### src/rtl/bcd_pkg.sv
// Shared constants and types for the serial packed-BCD adder.
package bcd_pkg;

    localparam int unsigned BCD_DIGIT_W = 4;
    localparam logic [BCD_DIGIT_W-1:0] BCD_MAX  = 4'd9;
    localparam logic [BCD_DIGIT_W-1:0] BCD_CORR = 4'd6;

    typedef enum logic [1:0] {
        ST_IDLE,
        ST_ADD,
        ST_DONE
    } state_t;

    // True when the nibble is a legal decimal digit.
    function automatic logic is_bcd_digit(input logic [BCD_DIGIT_W-1:0] d);
        return d <= BCD_MAX;
    endfunction

endpackage

### src/rtl/bcd_digit_add.sv
// Single-digit BCD add cell: binary add of two nibbles plus carry-in, with the
// +6 decimal correction whenever the raw sum exceeds nine.
module bcd_digit_add
    import bcd_pkg::*;
(
    input  logic [BCD_DIGIT_W-1:0] a_i,
    input  logic [BCD_DIGIT_W-1:0] b_i,
    input  logic                   cin_i,
    output logic [BCD_DIGIT_W-1:0] s_o,
    output logic                   cout_o
);

    // Raw sum reaches at most 15+15+1 = 31, so six bits hold it plus correction.
    logic [5:0] t_raw;
    logic [5:0] t_corr;

    // Raw add, then decimal correction of the low nibble.
    always_comb begin
        t_raw  = {2'b00, a_i} + {2'b00, b_i} + {5'b00000, cin_i};
        t_corr = t_raw;
        cout_o = 1'b0;
        if (t_raw > {2'b00, BCD_MAX}) begin
            t_corr = t_raw + {2'b00, BCD_CORR};
            cout_o = 1'b1;
        end
        s_o = t_corr[BCD_DIGIT_W-1:0];
    end

endmodule

### src/rtl/bcd_serial_adder.sv
// Multi-digit packed-BCD adder: one digit per clock through a single digit
// cell, decimal carry held between digits, valid/ready on both sides.
module bcd_serial_adder
    import bcd_pkg::*;
#(
    parameter int unsigned DIGITS = 4
) (
    input  logic                          clk,
    input  logic                          rst_n,
    input  logic                          in_valid,
    output logic                          in_ready,
    input  logic [BCD_DIGIT_W*DIGITS-1:0] a,
    input  logic [BCD_DIGIT_W*DIGITS-1:0] b,
    output logic                          out_valid,
    input  logic                          out_ready,
    output logic [BCD_DIGIT_W*DIGITS-1:0] sum,
    output logic                          carry_out,
    output logic                          invalid
);

    localparam int unsigned W     = BCD_DIGIT_W * DIGITS;
    localparam int unsigned IDX_W = (DIGITS > 1) ? $clog2(DIGITS) : 1;
    localparam logic [IDX_W-1:0] LAST_IDX = IDX_W'(DIGITS - 1);

    state_t           state_q, state_d;
    logic [W-1:0]     a_q, a_d;
    logic [W-1:0]     b_q, b_d;
    logic [W-1:0]     sum_q, sum_d;
    logic [IDX_W-1:0] idx_q, idx_d;
    logic             carry_q, carry_d;
    logic             cout_q, cout_d;
    logic             inv_q, inv_d;

    logic [BCD_DIGIT_W-1:0] dig_a;
    logic [BCD_DIGIT_W-1:0] dig_b;
    logic [BCD_DIGIT_W-1:0] dig_s;
    logic                   dig_cout;

    // Select the operand digits addressed by the index counter.
    always_comb begin
        dig_a = '0;
        dig_b = '0;
        for (int unsigned i = 0; i < DIGITS; i++) begin
            if (idx_q == IDX_W'(i)) begin
                dig_a = a_q[i*BCD_DIGIT_W +: BCD_DIGIT_W];
                dig_b = b_q[i*BCD_DIGIT_W +: BCD_DIGIT_W];
            end
        end
    end

    bcd_digit_add u_digit (
        .a_i    (dig_a),
        .b_i    (dig_b),
        .cin_i  (carry_q),
        .s_o    (dig_s),
        .cout_o (dig_cout)
    );

    // Next-state logic: accept, step one digit per cycle, then hold the result.
    always_comb begin
        state_d = state_q;
        a_d     = a_q;
        b_d     = b_q;
        sum_d   = sum_q;
        idx_d   = idx_q;
        carry_d = carry_q;
        cout_d  = cout_q;
        inv_d   = inv_q;
        case (state_q)
            ST_IDLE: begin
                if (in_valid) begin
                    a_d     = a;
                    b_d     = b;
                    carry_d = 1'b0;
                    idx_d   = '0;
                    inv_d   = 1'b0;
                    state_d = ST_ADD;
                end
            end
            ST_ADD: begin
                for (int unsigned i = 0; i < DIGITS; i++) begin
                    if (idx_q == IDX_W'(i)) begin
                        sum_d[i*BCD_DIGIT_W +: BCD_DIGIT_W] = dig_s;
                    end
                end
                carry_d = dig_cout;
                inv_d   = inv_q | ~is_bcd_digit(dig_a) | ~is_bcd_digit(dig_b);
                if (idx_q == LAST_IDX) begin
                    // Index parks at zero so it never exceeds the top digit.
                    idx_d   = '0;
                    cout_d  = dig_cout;
                    state_d = ST_DONE;
                end else begin
                    idx_d = idx_q + 1'b1;
                end
            end
            ST_DONE: begin
                if (out_ready) begin
                    state_d = ST_IDLE;
                end
            end
            default: begin
                state_d = ST_IDLE;
            end
        endcase
    end

    // State and datapath registers; reset aborts any operation in flight.
    always_ff @(posedge clk or negedge rst_n) begin
        if (!rst_n) begin
            state_q <= ST_IDLE;
            a_q     <= '0;
            b_q     <= '0;
            sum_q   <= '0;
            idx_q   <= '0;
            carry_q <= 1'b0;
            cout_q  <= 1'b0;
            inv_q   <= 1'b0;
        end else begin
            state_q <= state_d;
            a_q     <= a_d;
            b_q     <= b_d;
            sum_q   <= sum_d;
            idx_q   <= idx_d;
            carry_q <= carry_d;
            cout_q  <= cout_d;
            inv_q   <= inv_d;
        end
    end

    assign in_ready  = (state_q == ST_IDLE);
    assign out_valid = (state_q == ST_DONE);
    assign sum       = sum_q;
    assign carry_out = cout_q;
    assign invalid   = inv_q;

endmodule

### config.mk
export PLATFORM = ihp-sg13g2
export DESIGN_NAME = bcd_serial_adder
export DESIGN_NICKNAME = d
export VERILOG_FILES = /design/src/rtl/bcd_pkg.sv /design/src/rtl/bcd_digit_add.sv /design/src/rtl/bcd_serial_adder.sv
export SDC_FILE = /design/constraint.sdc
export NUM_CORES = 1
export LEC_CHECK = 0
export BUFFER_PORTS_ARGS = -buffer_cell sg13g2_buf_2
export CAP_MARGIN = 20
export CORE_MARGIN = 24
export CORE_UTILIZATION = 27
export DETAILED_ROUTE_END_ITERATION = 6
export PLACE_DENSITY = 0.46
export SKIP_LAST_GASP = 1
export SYNTH_ARGS = -nofsm -noshare
export SYNTH_HDL_FRONTEND = slang
export SYNTH_SLANG_ARGS = --single-unit
### constraint.sdc
create_clock -name clk -period 2.52 [get_ports clk]
set_input_delay 0.504 -clock clk [delete_from_list [all_inputs] [get_ports clk]]
set_output_delay 0.504 -clock clk [all_outputs]
set_load 0.01 [all_outputs]
### ihp-sg13g2_excerpts/config.mk
# Excerpt of ihp-sg13g2/config.mk
# The design's config.mk overrides what is set with ?=.
export DONT_USE_CELLS += \
sg13g2_lgcp_1 \
sg13g2_sighold \
sg13g2_slgcp_1 \
sg13g2_dfrbp_2
export MIN_ROUTING_LAYER    ?= Metal2
export MAX_ROUTING_LAYER    ?= Metal5
### ihp-sg13g2_excerpts/tech.lef
# Excerpt of ihp-sg13g2/lef/sg13g2_tech.lef
LAYER Metal1
  TYPE ROUTING ;
  DIRECTION HORIZONTAL ;
  PITCH 0.42 ;
  WIDTH 0.16 ;
END Metal1
LAYER Metal2
  TYPE ROUTING ;
  DIRECTION VERTICAL ;
  PITCH 0.48 ;
  WIDTH 0.20 ;
END Metal2
LAYER Metal3
  TYPE ROUTING ;
  DIRECTION HORIZONTAL ;
  PITCH 0.42 ;
  WIDTH 0.20 ;
END Metal3
LAYER Metal4
  TYPE ROUTING ;
  DIRECTION VERTICAL ;
  PITCH 0.48 ;
  WIDTH 0.20 ;
END Metal4
LAYER Metal5
  TYPE ROUTING ;
  DIRECTION HORIZONTAL ;
  PITCH 0.42 ;
  WIDTH 0.20 ;
END Metal5
# Excerpt of ihp-sg13g2/lef/sg13g2_stdcell.lef
SITE CoreSite
  CLASS CORE ;
  SIZE 0.48 BY 3.78 ;
END CoreSite
### ihp-sg13g2_excerpts/setRC.tcl
# Excerpt of ihp-sg13g2/setRC.tcl
# Resistance in kohm and capacitance in pF, per um of wire. Final timing uses extracted values instead.
set_layer_rc -layer Metal2 -resistance 2.53519E-03 -capacitance 1.69121E-04
set_layer_rc -layer Metal3 -resistance 1.54329E-03 -capacitance 1.82832E-04
set_layer_rc -layer Metal4 -resistance 6.31424E-04 -capacitance 1.66454E-04
set_layer_rc -layer Metal5 -resistance 6.84051E-04 -capacitance 8.57431E-05
set_wire_rc -signal -resistance 2.07259E-03 -capacitance 1.73072E-04
set_wire_rc -clock -resistance 2.48603E-03 -capacitance 1.44812E-04
### ihp-sg13g2_excerpts/cells.lib
/* An excerpt, not the whole library; the values are those that the flow read. Cells: for some kinds
   of gate, the type with the most total area after synthesis (run 1). Some cells of the worst setup
   path after layout (run 1) are included. Some of that path's arcs have their delay table, in full.
   Other cells, attributes and tables are omitted. */
/* ihp-sg13g2/lib/sg13g2_stdcell_typ_1p20V_25C.lib */
library (sg13g2_stdcell_typ_1p20V_25C) {
  delay_model : table_lookup;
  capacitive_load_unit (1,pf);
  leakage_power_unit : "1pW";
  time_unit : "1ns";
  voltage_unit : "1V";
  nom_temperature : 25;
  nom_voltage : 1.2;
  operating_conditions (sg13g2_stdcell_typ_1p20V_25C) {
    process : 1;
    temperature : 25;
    voltage : 1.2;
  }
  lu_table_template (TIMING_DELAY_7x7ds1) {
    variable_1 : input_net_transition;
    variable_2 : total_output_net_capacitance;
  }
  cell (sg13g2_a21oi_1) {
    area : 9.072;
    pin (Y) {
      direction : "output";
      function : "!((A1*A2)+B1)";
      timing () {
        related_pin : "A2";
        timing_sense : negative_unate;
        timing_type : combinational;
        cell_fall (TIMING_DELAY_7x7ds1) {
          index_1 ("0.0186, 0.0966, 0.174, 0.3294, 0.6408, 1.263, 2.5074");
          index_2 ("0.001, 0.0234, 0.039, 0.0648, 0.108, 0.18, 0.3");
          values ( \
            "0.0437264, 0.138243, 0.202253, 0.307777, 0.484323, 0.777835, 1.26719", \
            "0.0725252, 0.175583, 0.240124, 0.345771, 0.522307, 0.816419, 1.30523", \
            "0.0914559, 0.207923, 0.275062, 0.381905, 0.558629, 0.85247, 1.34211", \
            "0.117786, 0.261257, 0.336195, 0.449849, 0.629933, 0.924408, 1.41415", \
            "0.153592, 0.344823, 0.436272, 0.566693, 0.762833, 1.06775, 1.55973", \
            "0.200996, 0.46861, 0.587389, 0.752247, 0.983912, 1.32493, 1.84301", \
            "0.265774, 0.637842, 0.805929, 1.027, 1.32473, 1.73945, 2.33171" \
          );
        }
      }
    }
    pin (A1) {
      direction : "input";
      capacitance : 0.00301392;
      rise_capacitance : 0.00298592;
      fall_capacitance : 0.00304192;
    }
    pin (A2) {
      direction : "input";
      capacitance : 0.00304949;
      rise_capacitance : 0.00309582;
      fall_capacitance : 0.00300316;
    }
    pin (B1) {
      direction : "input";
      capacitance : 0.00287829;
      rise_capacitance : 0.0029488;
      fall_capacitance : 0.00280779;
    }
  }
  cell (sg13g2_buf_2) {
    area : 9.072;
    pin (X) {
      direction : "output";
      function : "A";
      timing () {
        related_pin : "A";
        timing_sense : positive_unate;
        timing_type : combinational;
        cell_rise (TIMING_DELAY_7x7ds1) {
          index_1 ("0.0186, 0.0966, 0.174, 0.3294, 0.6408, 1.263, 2.5074");
          index_2 ("0.001, 0.0468, 0.078, 0.1296, 0.216, 0.36, 0.6");
          values ( \
            "0.0560683, 0.126202, 0.169967, 0.241918, 0.362315, 0.562233, 0.895548", \
            "0.0935084, 0.164723, 0.20844, 0.280341, 0.400506, 0.601202, 0.934418", \
            "0.117733, 0.190429, 0.234213, 0.306203, 0.42641, 0.626761, 0.960431", \
            "0.152792, 0.229717, 0.272788, 0.344359, 0.46425, 0.664215, 0.997503", \
            "0.200937, 0.287749, 0.330368, 0.401223, 0.520785, 0.719891, 1.05289", \
            "0.26609, 0.368462, 0.411913, 0.48229, 0.601108, 0.800279, 1.13212", \
            "0.354724, 0.48041, 0.528316, 0.600564, 0.719995, 0.917843, 1.24889" \
          );
        }
      }
    }
    pin (A) {
      direction : "input";
      capacitance : 0.00261926;
      rise_capacitance : 0.002663;
      fall_capacitance : 0.00257552;
    }
  }
  cell (sg13g2_dfrbpq_1) {
    area : 48.9888;
    cell_leakage_power : 510.516;
    pin (Q) {
      direction : "output";
      function : "IQ";
      timing () {
        related_pin : "CLK";
        timing_sense : non_unate;
        timing_type : rising_edge;
        cell_rise (TIMING_DELAY_7x7ds1) {
          index_1 ("0.0186, 0.0966, 0.174, 0.3294, 0.6408, 1.263, 2.5074");
          index_2 ("0.001, 0.0234, 0.039, 0.0648, 0.108, 0.18, 0.3");
          values ( \
            "0.156312, 0.221556, 0.264872, 0.336742, 0.456284, 0.655461, 0.98727", \
            "0.193883, 0.259702, 0.303134, 0.374646, 0.494267, 0.693571, 1.02603", \
            "0.219552, 0.28525, 0.328671, 0.400172, 0.519756, 0.718981, 1.05283", \
            "0.258003, 0.323679, 0.367198, 0.438686, 0.558207, 0.75734, 1.0894", \
            "0.313349, 0.378983, 0.422406, 0.494019, 0.613563, 0.812697, 1.14462", \
            "0.389671, 0.455303, 0.498808, 0.570266, 0.689911, 0.889149, 1.22102", \
            "0.492522, 0.55849, 0.601935, 0.673454, 0.793027, 0.992345, 1.32417" \
          );
        }
      }
    }
    pin (CLK) {
      direction : "input";
      capacitance : 0.00276968;
      rise_capacitance : 0.00296935;
      fall_capacitance : 0.00253673;
    }
    pin (D) {
      direction : "input";
      capacitance : 0.00141962;
      rise_capacitance : 0.00140953;
      fall_capacitance : 0.00142972;
    }
    pin (RESET_B) {
      direction : "input";
      capacitance : 0.00508666;
      rise_capacitance : 0.00509659;
      fall_capacitance : 0.00507838;
    }
    ff (IQ,IQN) {
      clear : "RESET_B'";
      clocked_on : "CLK";
      next_state : "D";
    }
  }
  cell (sg13g2_mux2_1) {
    area : 18.144;
    cell_leakage_power : 246.339;
    pin (X) {
      direction : "output";
      function : "(!S*A0)+(S*A1)";
    }
    pin (A0) {
      direction : "input";
      capacitance : 0.00278055;
      rise_capacitance : 0.00282301;
      fall_capacitance : 0.00273808;
    }
    pin (A1) {
      direction : "input";
      capacitance : 0.00288461;
      rise_capacitance : 0.0029269;
      fall_capacitance : 0.00284232;
    }
    pin (S) {
      direction : "input";
      capacitance : 0.00505031;
      rise_capacitance : 0.00509659;
      fall_capacitance : 0.00500403;
    }
  }
  cell (sg13g2_nand2_1) {
    area : 7.2576;
    cell_leakage_power : 81.2456;
    pin (Y) {
      direction : "output";
      function : "!(A*B)";
    }
    pin (A) {
      direction : "input";
      capacitance : 0.00288593;
      rise_capacitance : 0.00292764;
      fall_capacitance : 0.00284422;
    }
    pin (B) {
      direction : "input";
      capacitance : 0.00297812;
      rise_capacitance : 0.00309603;
      fall_capacitance : 0.0028602;
    }
  }
  cell (sg13g2_o21ai_1) {
    area : 9.072;
    cell_leakage_power : 126.64;
    pin (Y) {
      direction : "output";
      function : "!((A1+A2)*B1)";
    }
    pin (A1) {
      direction : "input";
      capacitance : 0.00337155;
      rise_capacitance : 0.00346418;
      fall_capacitance : 0.00327892;
    }
    pin (A2) {
      direction : "input";
      capacitance : 0.0033406;
      rise_capacitance : 0.00352754;
      fall_capacitance : 0.00315366;
    }
    pin (B1) {
      direction : "input";
      capacitance : 0.00320963;
      rise_capacitance : 0.00329962;
      fall_capacitance : 0.00311964;
    }
  }
}
Cells and area after synthesis (run 1), for the excerpt's cell types
instances and area
  library cell      count  total area (um^2)
  dfrbpq_1          55     2694.4
  mux2_1            39     707.6
  o21ai_1           20     181.4
  nand2_1           16     116.1
  a21oi_1           11     99.8
  buf_2             1      9.1
  other types (26)  109    1355.2
  total             251    5163.6

Slew, load and delay along the final worst setup path (run 1)
Extracted parasitics: loads include the wires, and delays are computed at the effective capacitance, not at the whole load.

launch
  kind = reg2reg
  launch clock arrival = 0.2297 ns

arc by arc
  library cell  timing arc  edge in and out  wire delay to the input (ns)  slew at the input (ns)  fanout  load capacitance (pF)  cell delay (ns)  output arrival (ns)
  dfrbpq_1      CLK -> Q    rise -> rise     0.0000                        0.0517                  8       0.0394                 0.2821           0.5118
  buf_2         A -> X      rise -> rise     0.0002                        0.1648                  7       0.0787                 0.2308           0.7428
  mux4_1        S1 -> X     rise -> fall     0.0005                        0.1661                  4       0.0195                 0.2258           0.9691
  o21ai_1       A2 -> Y     fall -> rise     0.0003                        0.0955                  2       0.0070                 0.1312           1.1006
  buf_1         A -> X      rise -> rise     0.0000                        0.1096                  8       0.0317                 0.1759           1.2765
  a21oi_1       A1 -> Y     rise -> fall     0.0001                        0.1351                  6       0.0296                 0.2206           1.4972
  xnor2_1       A -> Y      fall -> fall     0.0004                        0.1912                  1       0.0054                 0.1533           1.6508
  a221oi_1      B1 -> Y     fall -> rise     0.0000                        0.0756                  4       0.0225                 0.3091           1.9600
  a21oi_1       A2 -> Y     rise -> fall     0.0003                        0.3348                  1       0.0026                 0.1289           2.0892

at the end point
  arrival time = 2.0892 ns
  required time = 2.6200 ns
  setup slack = 0.5308 ns

==> impl_metrics.yaml, run 1 <==
finish:
  seq_area_mm2: 0.00269
  nNetsFinal: 360
  insertedDiodeCount: 0
  multi_input_area_mm2: 0.00224
  drive_above_1_share_pct: 21.7
  nFillCells: 1184
  syn_to_final_growth_pct: 11.8
synth:
  ys_seq_area_share_pct: 52.2
  yosysMostFrequentCell: "dfrbpq_1"
  synth.avg_cell_area_um2: 20.6
  synth.top_cell.area_share_pct: 52.2
  synth.distinct_cells: 32
  synthFlopType: "dfrbpq_1"
  synth_warnings: 1
  synth_cells: 251
  synth_common_cells: "dfrbpq_1, mux2_1, o21ai_1, nand2_1, nor2_1"
  synth.area.top_cells: "dfrbpq_1, mux2_1, mux4_1, o21ai_1, nand2_1"
  syn-cell-area_mm2: 0.00516
  synth_top_area_cell: "dfrbpq_1"
  synth_seq_cells: 55
  syn-num-nets: 287
sta:
  maxSlewViolCount: 0
  drv_fanout: 0
  worstMarginPinSlew_ns: 0.412
  relSlewSlack_pct: 83.6
  min_period_ns: 1.99
  rsz0062_at_grt: "false"
  hold_viol_final: 0
  fin_tns_setup_ns: 0
  post-route-period-util_pct: 78.9
  finalClockSkew_ns: 0.00761
  finalSetupViolCount: 0
  fmax_mhz: 503
clock_network:
  ctsRootBufferMaster: "buf_4"
  clk_path_buf_depth: 2
  cts_resized: 0
  post-cts-setup-buffer-count: 0
  cts_tree: "built"
  clkLatencyLatePin_ns: 0.24
  cts-hold-fix-buffers: 0
  clock-sinks: 55
  clk_pin_slew_ns: 0.05
  htreeDepth: 3
  cts_buffers: 9
detailed_routing:
  firstDrtPassIters: 4
  wirelength_um: 10100
  via_per_inst: 6.40
  vias: 2068
  ant_nets: 0
  wl_per_cell_um: 31.4
  drc_errors: 0
  drt_iter0_drc: 69
floorplan:
  chipWidth_um: 186
  rows: 35
  design.core.area_mm2: 0.0183
  start_util_pct: 28.2
  dieArea_mm2: 0.0347
  taps: 0
  die_h_um: 186
  pin_count: 56
worst_setup_path:
  worstPathMaxFanout: 8
  arrival_ns: 2.09
  required_ns: 2.62
  startpoint_type: "flip-flop"
  crit_type: "flip-flop to flip-flop"
  end_kind: "flip-flop"
placed_design:
  gp_congestion: 0.481
  portBuffers: 55
  hpwlAfterDp_um: 8010
global_route:
  grtUsageTotal_pct: 4.07
  first_global_vias: 2328
  antenna_found_initial: 0
  grt_max_degree: 9
  grt-ovfl-total: 0
  grt_pass1_wl_um: 15500
outcome:
  status: "completed"
run:
  drv_cap: 0
min_path:
  hold_path.class: "flip-flop to flip-flop"
## cell usage in the layout (no fill, tap or decap), types with 2 or more instances in the layout
cell / netlist / layout
or2_1: 4 / 4
inv_1: 7 / 8
xnor2_1: 4 / 4
buf_4: 1 / 9
nand2_1: 16 / 16
o21ai_1: 20 / 20
and2_1: 4 / 4
nand3_1: 6 / 6
nor2_1: 13 / 13
a221oi_1: 7 / 7
buf_1: 10 / 20
nor2b_1: 2 / 2
nor4_1: 6 / 6
nand2b_1: 9 / 9
a21o_2: 2 / 2
a21o_1: 3 / 3
mux2_1: 39 / 39
mux4_1: 8 / 8
xor2_1: 2 / 2
a22oi_1: 4 / 4
a21oi_1: 11 / 11
buf_2: 1 / 57
dfrbpq_1: 55 / 55
nor3_1: 8 / 8
## worst max-delay path, cell delays in order, from the launching register on
cell and delay (ns):
dfrbpq_1 0.28, buf_2 0.23, mux4_1 0.23, o21ai_1 0.13, buf_1 0.18, a21oi_1 0.22, xnor2_1 0.15, a221oi_1 0.31
a21oi_1 0.13
## per-layer routing
metal   GRT usage [%]  vias to the layer above  wire length [µm]
Metal5              0                        -                 0
Metal4              0                        0                78
Metal3           7.72                       11              5380
Metal2           8.59                      955              4680
Metal1              -                     1102                 -
## final timing paths
| path | start | endpoint | slack [ns] | cells after the start |
|---|---|---|---|---|
| min in group asynchronous | rst_n | a_q[6] | 0.51 | 1 |
| worst max-delay path | idx_q[0] | sum[2] | 0.53 | 8 |
| max in group asynchronous | rst_n | sum[7] | 1.46 | 3 |
| worst min-delay path | sum[13] | sum[13] | 0.29 | 2 |
| worst min register to register | sum[13] | sum[13] | 0.29 | 2 |
| worst max register to register | idx_q[0] | sum[2] | 0.53 | 8 |
## kinds of logic (layout without fill, tap and decap cells)
kind of cell	Yosys count	after routing	synth area share, %
xor+xnor	6	6	1.69
simple gates	73	73	12.3
compound gates	48	48	9.84
mux	47	47	19.6
buf+inv	22	94	4.39
flops	55	55	52.2
## flip-flops by register name, summed over array words and instances (netlist names)
register / cells
a_q: 16
b_q: 16
sum: 16
idx_q: 2
state_q: 2
carry_out: 1
carry_q: 1
invalid: 1
## stage by stage
step | utilization (%) | worst slack (ns) | cells | instance area, µm² | hold WS (ns)
finish | 31.6 | 0.531 | 323 | 5770 | 0.287
global placement | 30.8 | 0.603 | 313 | 5640 | 0.271
floorplan | - | 0.948 | 251 | 5160 | 0.288
detailed placement | 30.8 | 0.545 | 313 | 5640 | 0.276
CTS | 31.6 | 0.539 | 323 | 5770 | 0.292
global route | 31.6 | 0.334 | 323 | 5770 | 0.301
## final cells by class
cell class | count | share of cell area (%)
Clock buffer | 9 | 2.26
Clock inverter | 1 | 0.0943
Timing Repair Buffer | 77 | 11.5
Sequential cell | 55 | 46.7
Inverter | 7 | 0.660
Multi-Input combinational cell | 174 | 38.8
Power of run 1 is not shown: default switching activity piles up to over one toggle a cycle in this logic, so the estimate is an artifact.
==> run 2: changes to the inputs <==
==> constraint.sdc (replaced) <==
create_clock -name clk -period 2.02 [get_ports clk]
set_input_delay 0.404 -clock clk [delete_from_list [all_inputs] [get_ports clk]]
set_output_delay 0.404 -clock clk [all_outputs]
set_load 0.01 [all_outputs]
==> impl_metrics.yaml, run 2 (synthesis gave the netlist of run 1 again) <==
floorplan:
  pin_count: 56
  rows: 35
  design.core.area_mm2: 0.0183
  chipWidth_um: 186
  die_h_um: 186
  taps: 0
  dieArea_mm2: 0.0347
  start_util_pct: 28.2
detailed_routing:
  wirelength_um: 10000
  drt_iter0_drc: 90
  drc_errors: 0
  wl_per_cell_um: 30.4
  ant_nets: 0
  wl_metal2_um: 4760
  via_per_inst: 6.36
  firstDrtPassIters: 4
  wl_metal3_um: 5130
  metal4WireLength_um: 115
  vias: 2092
worst_setup_path:
  crit_chain: "mux4_1, o21ai_1, buf_1, a21o_2, mux2_1, o21ai_1, nor4_1, a221oi_1"
  slowest_delay_ns: 0.33
  cp_num_buf_inv: 1
  crit_type: "flip-flop to flip-flop"
  startpoint_type: "flip-flop"
  arrival_ns: 1.95
  cpMaxStageDelayCell: "mux4_1"
  required_ns: 2.12
  cp_common_cell: "o21ai_1"
  end_kind: "flip-flop"
  worstPathMaxFanout: 8
  crit_family: "compound AO/OA/AOI/OAI gates"
placed_design:
  gp_congestion: 0.482
  portBuffers: 55
  hpwlAfterDp_um: 8060
sta:
  finalClockSkew_ns: 0.00896
  min_period_ns: 1.85
  relSlewSlack_pct: 82.7
  hold_viol_final: 0
  worstMarginPinSlew_ns: 0.435
  fmax_mhz: 540
  fin_tns_setup_ns: 0
  drv_fanout: 0
  rsz0062_at_grt: "false"
  finalSetupViolCount: 0
  post-route-period-util_pct: 91.6
  maxSlewViolCount: 0
clock_network:
  htreeDepth: 3
  ctsRootBufferMaster: "buf_4"
  cts_buffers: 9
  clkLatencyLatePin_ns: 0.24
  clk_path_buf_depth: 2
  cts_tree: "built"
  cts-hold-fix-buffers: 0
  clock-sinks: 55
  clk_pin_slew_ns: 0.05
outcome:
  status: "completed"
finish:
  final_cell_mix: "buf_2, dfrbpq_1, mux2_1, buf_1, o21ai_1"
  insertedDiodeCount: 0
  nNetsFinal: 366
  seq_area_mm2: 0.00270
  syn_to_final_growth_pct: 12.8
  drive_above_1_share_pct: 21.6
  multi_input_area_mm2: 0.00224
  nFillCells: 1206
  layout_commonest_cell: "buf_2"
global_route:
  first_global_vias: 2293
  grtUsageTotal_pct: 4.00
  grt_pass1_wl_um: 15300
  antenna_found_initial: 0
  grt_max_degree: 9
  grt-ovfl-total: 0
min_path:
  hold_path.class: "flip-flop to flip-flop"
run:
  drv_cap: 0
[run 2: changes by cell type in the layout (fill, tap and decap cells not counted)]
cell	previous run	this run
buf_1	20	26
buf_2	57	56
buf_4	9	10
dfrbpq_1	55	54
dfrbpq_2	0	1
[run 2: final timing paths]
path	startpoint	to	slack [ns]	depth (start not counted)
max in group asynchronous	rst_n	sum[14]	1.09	3
min in group asynchronous	rst_n	b_q[13]	0.40	1
max	idx_q[1]	sum[15]	0.17	8
min reg2reg	sum[9]	sum[9]	0.29	2
max reg2reg	idx_q[1]	sum[15]	0.17	8
min	sum[9]	sum[9]	0.29	2
[run 2: repair_timing]
action                                  4_1_cts  5_1_grt
endpoints found under the hold margin         0        0
setup buffers                                 0        2
gates resized for setup                       0        1
endpoints found under the setup margin        0        5
[run 2: final cells by class]
type                            instances  share of cell area [%]
Clock buffer                            9                    2.24
Sequential cell                        55                    46.3
Multi-Input combinational cell        174                    38.5
Timing Repair Buffer                   83                    12.2
Clock inverter                          1                  0.0935
Inverter                                7                   0.654
[run 2: tightest hold or removal path, cell delays in order (launching register included)]
cell and delay, ns:
dfrbpq_1 0.18, nand2_1 0.04, o21ai_1 0.04
[run 2: stage by stage]
step | hold slack [ns] | instances | utilization (%) | instance area, µm² | setup WS (ns)
after global routing | 0.313 | 329 | 31.8 | 5820 | 0.00935
after detailed placement | 0.275 | 317 | 31.0 | 5670 | 0.149
after floorplan | 0.288 | 251 | - | 5160 | 0.448
final | 0.288 | 329 | 31.8 | 5820 | 0.169
after CTS | 0.289 | 327 | 31.7 | 5810 | 0.129
after global placement | 0.279 | 317 | 31.0 | 5670 | 0.195
[run 2: routing by layer]
metal	up-vias	track usage, %	share of wire, %
Metal1	1118	-	-
Metal2	959	8.52	48
Metal3	15	7.56	51
Metal4	0	0	1.1
Metal5	-	0	0
Power of run 2 is left out for the same reason.
==> run 3: changes to the inputs <==
--- a/config.mk
+++ b/config.mk
@@ -5,11 +5,13 @@
 export SDC_FILE = /design/constraint.sdc
 export NUM_CORES = 1
 export LEC_CHECK = 0
+export ABC_AREA = 1
 export BUFFER_PORTS_ARGS = -buffer_cell sg13g2_buf_2
 export CAP_MARGIN = 20
 export CORE_MARGIN = 24
 export CORE_UTILIZATION = 27
 export DETAILED_ROUTE_END_ITERATION = 6
+export GPL_TIMING_DRIVEN = 0
 export PLACE_DENSITY = 0.46
 export SKIP_LAST_GASP = 1
 export SYNTH_ARGS = -nofsm -noshare
==> impl_metrics.yaml, run 3 <==
outcome:
  status: "completed"
floorplan:
  dieArea_mm2: 0.0332
  rows: 34
  start_util_pct: 28.3
  design.core.area_mm2: 0.0172
  chipWidth_um: 182
  pin_count: 56
  taps: 0
  die_h_um: 182
placed_design:
  post_dp_cell_area_mm2: 0.00549
  dp.cells: 350
  gp_congestion: 0.499
  portBuffers: 55
  hpwlAfterDp_um: 8110
clock_network:
  clk_path_buf_depth: 2
  cts_buffers: 9
  htreeDepth: 3
  ctsRootBufferMaster: "buf_4"
  cts_tree: "built"
  clock-sinks: 55
  clk_pin_slew_ns: 0.05
  cts-hold-fix-buffers: 0
  clkLatencyLatePin_ns: 0.24
global_route:
  first_global_vias: 2268
  grtUsageTotal_pct: 4.22
  antenna_found_initial: 0
  grt_pass1_wl_um: 15300
  grt_max_degree: 9
  grt-ovfl-total: 0
worst_setup_path:
  slowest_delay_ns: 0.22
  arrival_ns: 1.87
  cp_num_buf_inv: 3
  startpoint_type: "flip-flop"
  crit_type: "flip-flop to flip-flop"
  required_ns: 2.13
  crit_chain: "buf_8, buf_2, nand3_1, nand2_1, nor2_1, nand2_1, a21oi_2, nor2b_2, nor2b_2, nand2_2, nand2_2, nor2_1, a21oi_2, nand2_2, xnor2_1, buf_2, nand2_1, o21ai_1"
  crit_family: "simple AND/OR/NAND/NOR gates"
  end_kind: "flip-flop"
  worstPathMaxFanout: 8
  cpMaxStageDelayCell: "dfrbpq_1"
synth:
  ys_seq_area_share_pct: 55.4
  synth.top_cell.area_share_pct: 55.4
  synth_seq_cells: 55
  synth_top_area_cell: "dfrbpq_1"
  syn-num-nets: 314
  synth_common_cells: "dfrbpq_1, nand2_1, nor2_1, mux2_1, inv_1"
  synthFlopType: "dfrbpq_1"
  synth.distinct_cells: 22
  synth_warnings: 1
  yosysMostFrequentCell: "dfrbpq_1"
  synth.avg_cell_area_um2: 17.5
  synth_cells: 278
  syn-cell-area_mm2: 0.00486
  synth.area.top_cells: "dfrbpq_1, mux2_1, nand2_1, nor2_1, nand2_2"
detailed_routing:
  via_per_inst: 5.48
  metal4WireLength_um: 52
  ant_nets: 0
  wirelength_um: 9990
  drc_errors: 0
  wl_metal3_um: 5120
  wl_metal2_um: 4820
  vias: 1988
  wl_per_cell_um: 27.5
  firstDrtPassIters: 4
  drt_iter0_drc: 59
finish:
  nFillCells: 1169
  layout_commonest_cell: "buf_2"
  insertedDiodeCount: 0
  syn_to_final_growth_pct: 16.2
  multi_input_area_mm2: 0.00195
  fin_area_mm2: 0.00565
  nNetsFinal: 400
  fin_util_pct: 32.8
  seq_area_mm2: 0.00270
  final_cell_mix: "buf_2, dfrbpq_1, nand2_1, nor2_1, mux2_1"
  final_cells: 363
  drive_above_1_share_pct: 28.1
sta:
  relSlewSlack_pct: 89.8
  worstMarginPinSlew_ns: 0.256
  fmax_mhz: 567
  drv_fanout: 0
  finalClockSkew_ns: 0.00591
  min_period_ns: 1.76
  post-route-period-util_pct: 87.3
  maxSlewViolCount: 0
  hold_viol_final: 0
  finalSetupViolCount: 0
run:
  drv_cap: 0
min_path:
  hold_path.class: "flip-flop to flip-flop"
run 3: changes by cell type after synthesis, sizes merged, moves of 7 or more:
| cell | change |
|---|---|
| nand2 | +48 |
| a221oi | -7 |
| mux4 | -8 |
| inv | +19 |
| buf | -9 |
| nor3 | -8 |
| nor2 | +23 |
| mux2 | -11 |
run 3: routing by layer:
layer	part of all wire (%)	vias up	track usage, %
Metal5	0	-	0
Metal4	0.52	0	0
Metal3	51	9	7.77
Metal2	48	862	9.24
Metal1	-	1117	-
run 3: worst paths after layout:
| check | from | endpoint | slack (ns) | cells after the start |
|---|---|---|---|---|
| worst min-delay path | b_q[13] | b_q[13] | 0.29 | 2 |
| min in group asynchronous | rst_n | invalid | 0.52 | 2 |
| worst max-delay path | idx_q[1] | sum[5] | 0.26 | 18 |
| worst max register to register | idx_q[1] | sum[5] | 0.26 | 18 |
| max in group asynchronous | rst_n | sum[8] | 0.87 | 4 |
| worst min register to register | b_q[13] | b_q[13] | 0.29 | 2 |
run 3: area by class of cell:
cell class | instances | share of cell area [%]
timing repair buffer | 75 | 11.5
multi-input combinational | 191 | 34.4
clock inverter | 1 | 0.0963
inverter | 26 | 2.60
buffer | 6 | 1.35
sequential | 55 | 47.7
clock buffer | 9 | 2.31
run 3: cells by family (layout without fill, tap and decap cells):
family | count (synthesis) | count (layout) | synth area share [%]
simple gates | 120 | 120 | 20.6
buf+inv | 32 | 117 | 4.59
compound gates | 38 | 38 | 7.50
xor+xnor | 5 | 5 | 1.49
mux | 28 | 28 | 10.4
flops | 55 | 55 | 55.4
run 3: worst register-to-register path: stages (launching register included):
cell	delay, ns
dfrbpq_1	0.22
buf_8	0.09
buf_2	0.12
nand3_1	0.06
nand2_1	0.05
nor2_1	0.11
nand2_1	0.10
a21oi_2	0.11
nor2b_2	0.05
nor2b_2	0.07
nand2_2	0.07
nand2_2	0.04
nor2_1	0.05
a21oi_2	0.10
nand2_2	0.11
xnor2_1	0.09
buf_2	0.11
nand2_1	0.05
o21ai_1	0.04
run 3: timing repair:
| action | CTS | global route |
|---|---|---|
| resized for setup | 0 | 4 |
| setup buffers | 0 | 3 |
| endpoints found under the setup margin | 0 | 12 |
run 3: stage by stage:
step | setup WS, ns | setup TNS, ns | hold WS, ns
after floorplan | 0.574 | 0 | 0.266
after global placement | 0.265 | 0 | 0.276
after detailed placement | 0.0695 | 0 | 0.280
after CTS | 0.0288 | 0 | 0.295
after global routing | -0.00215 | -0.00215 | 0.313
final | 0.256 | 0 | 0.292
Power of run 3 is left out for the same reason.
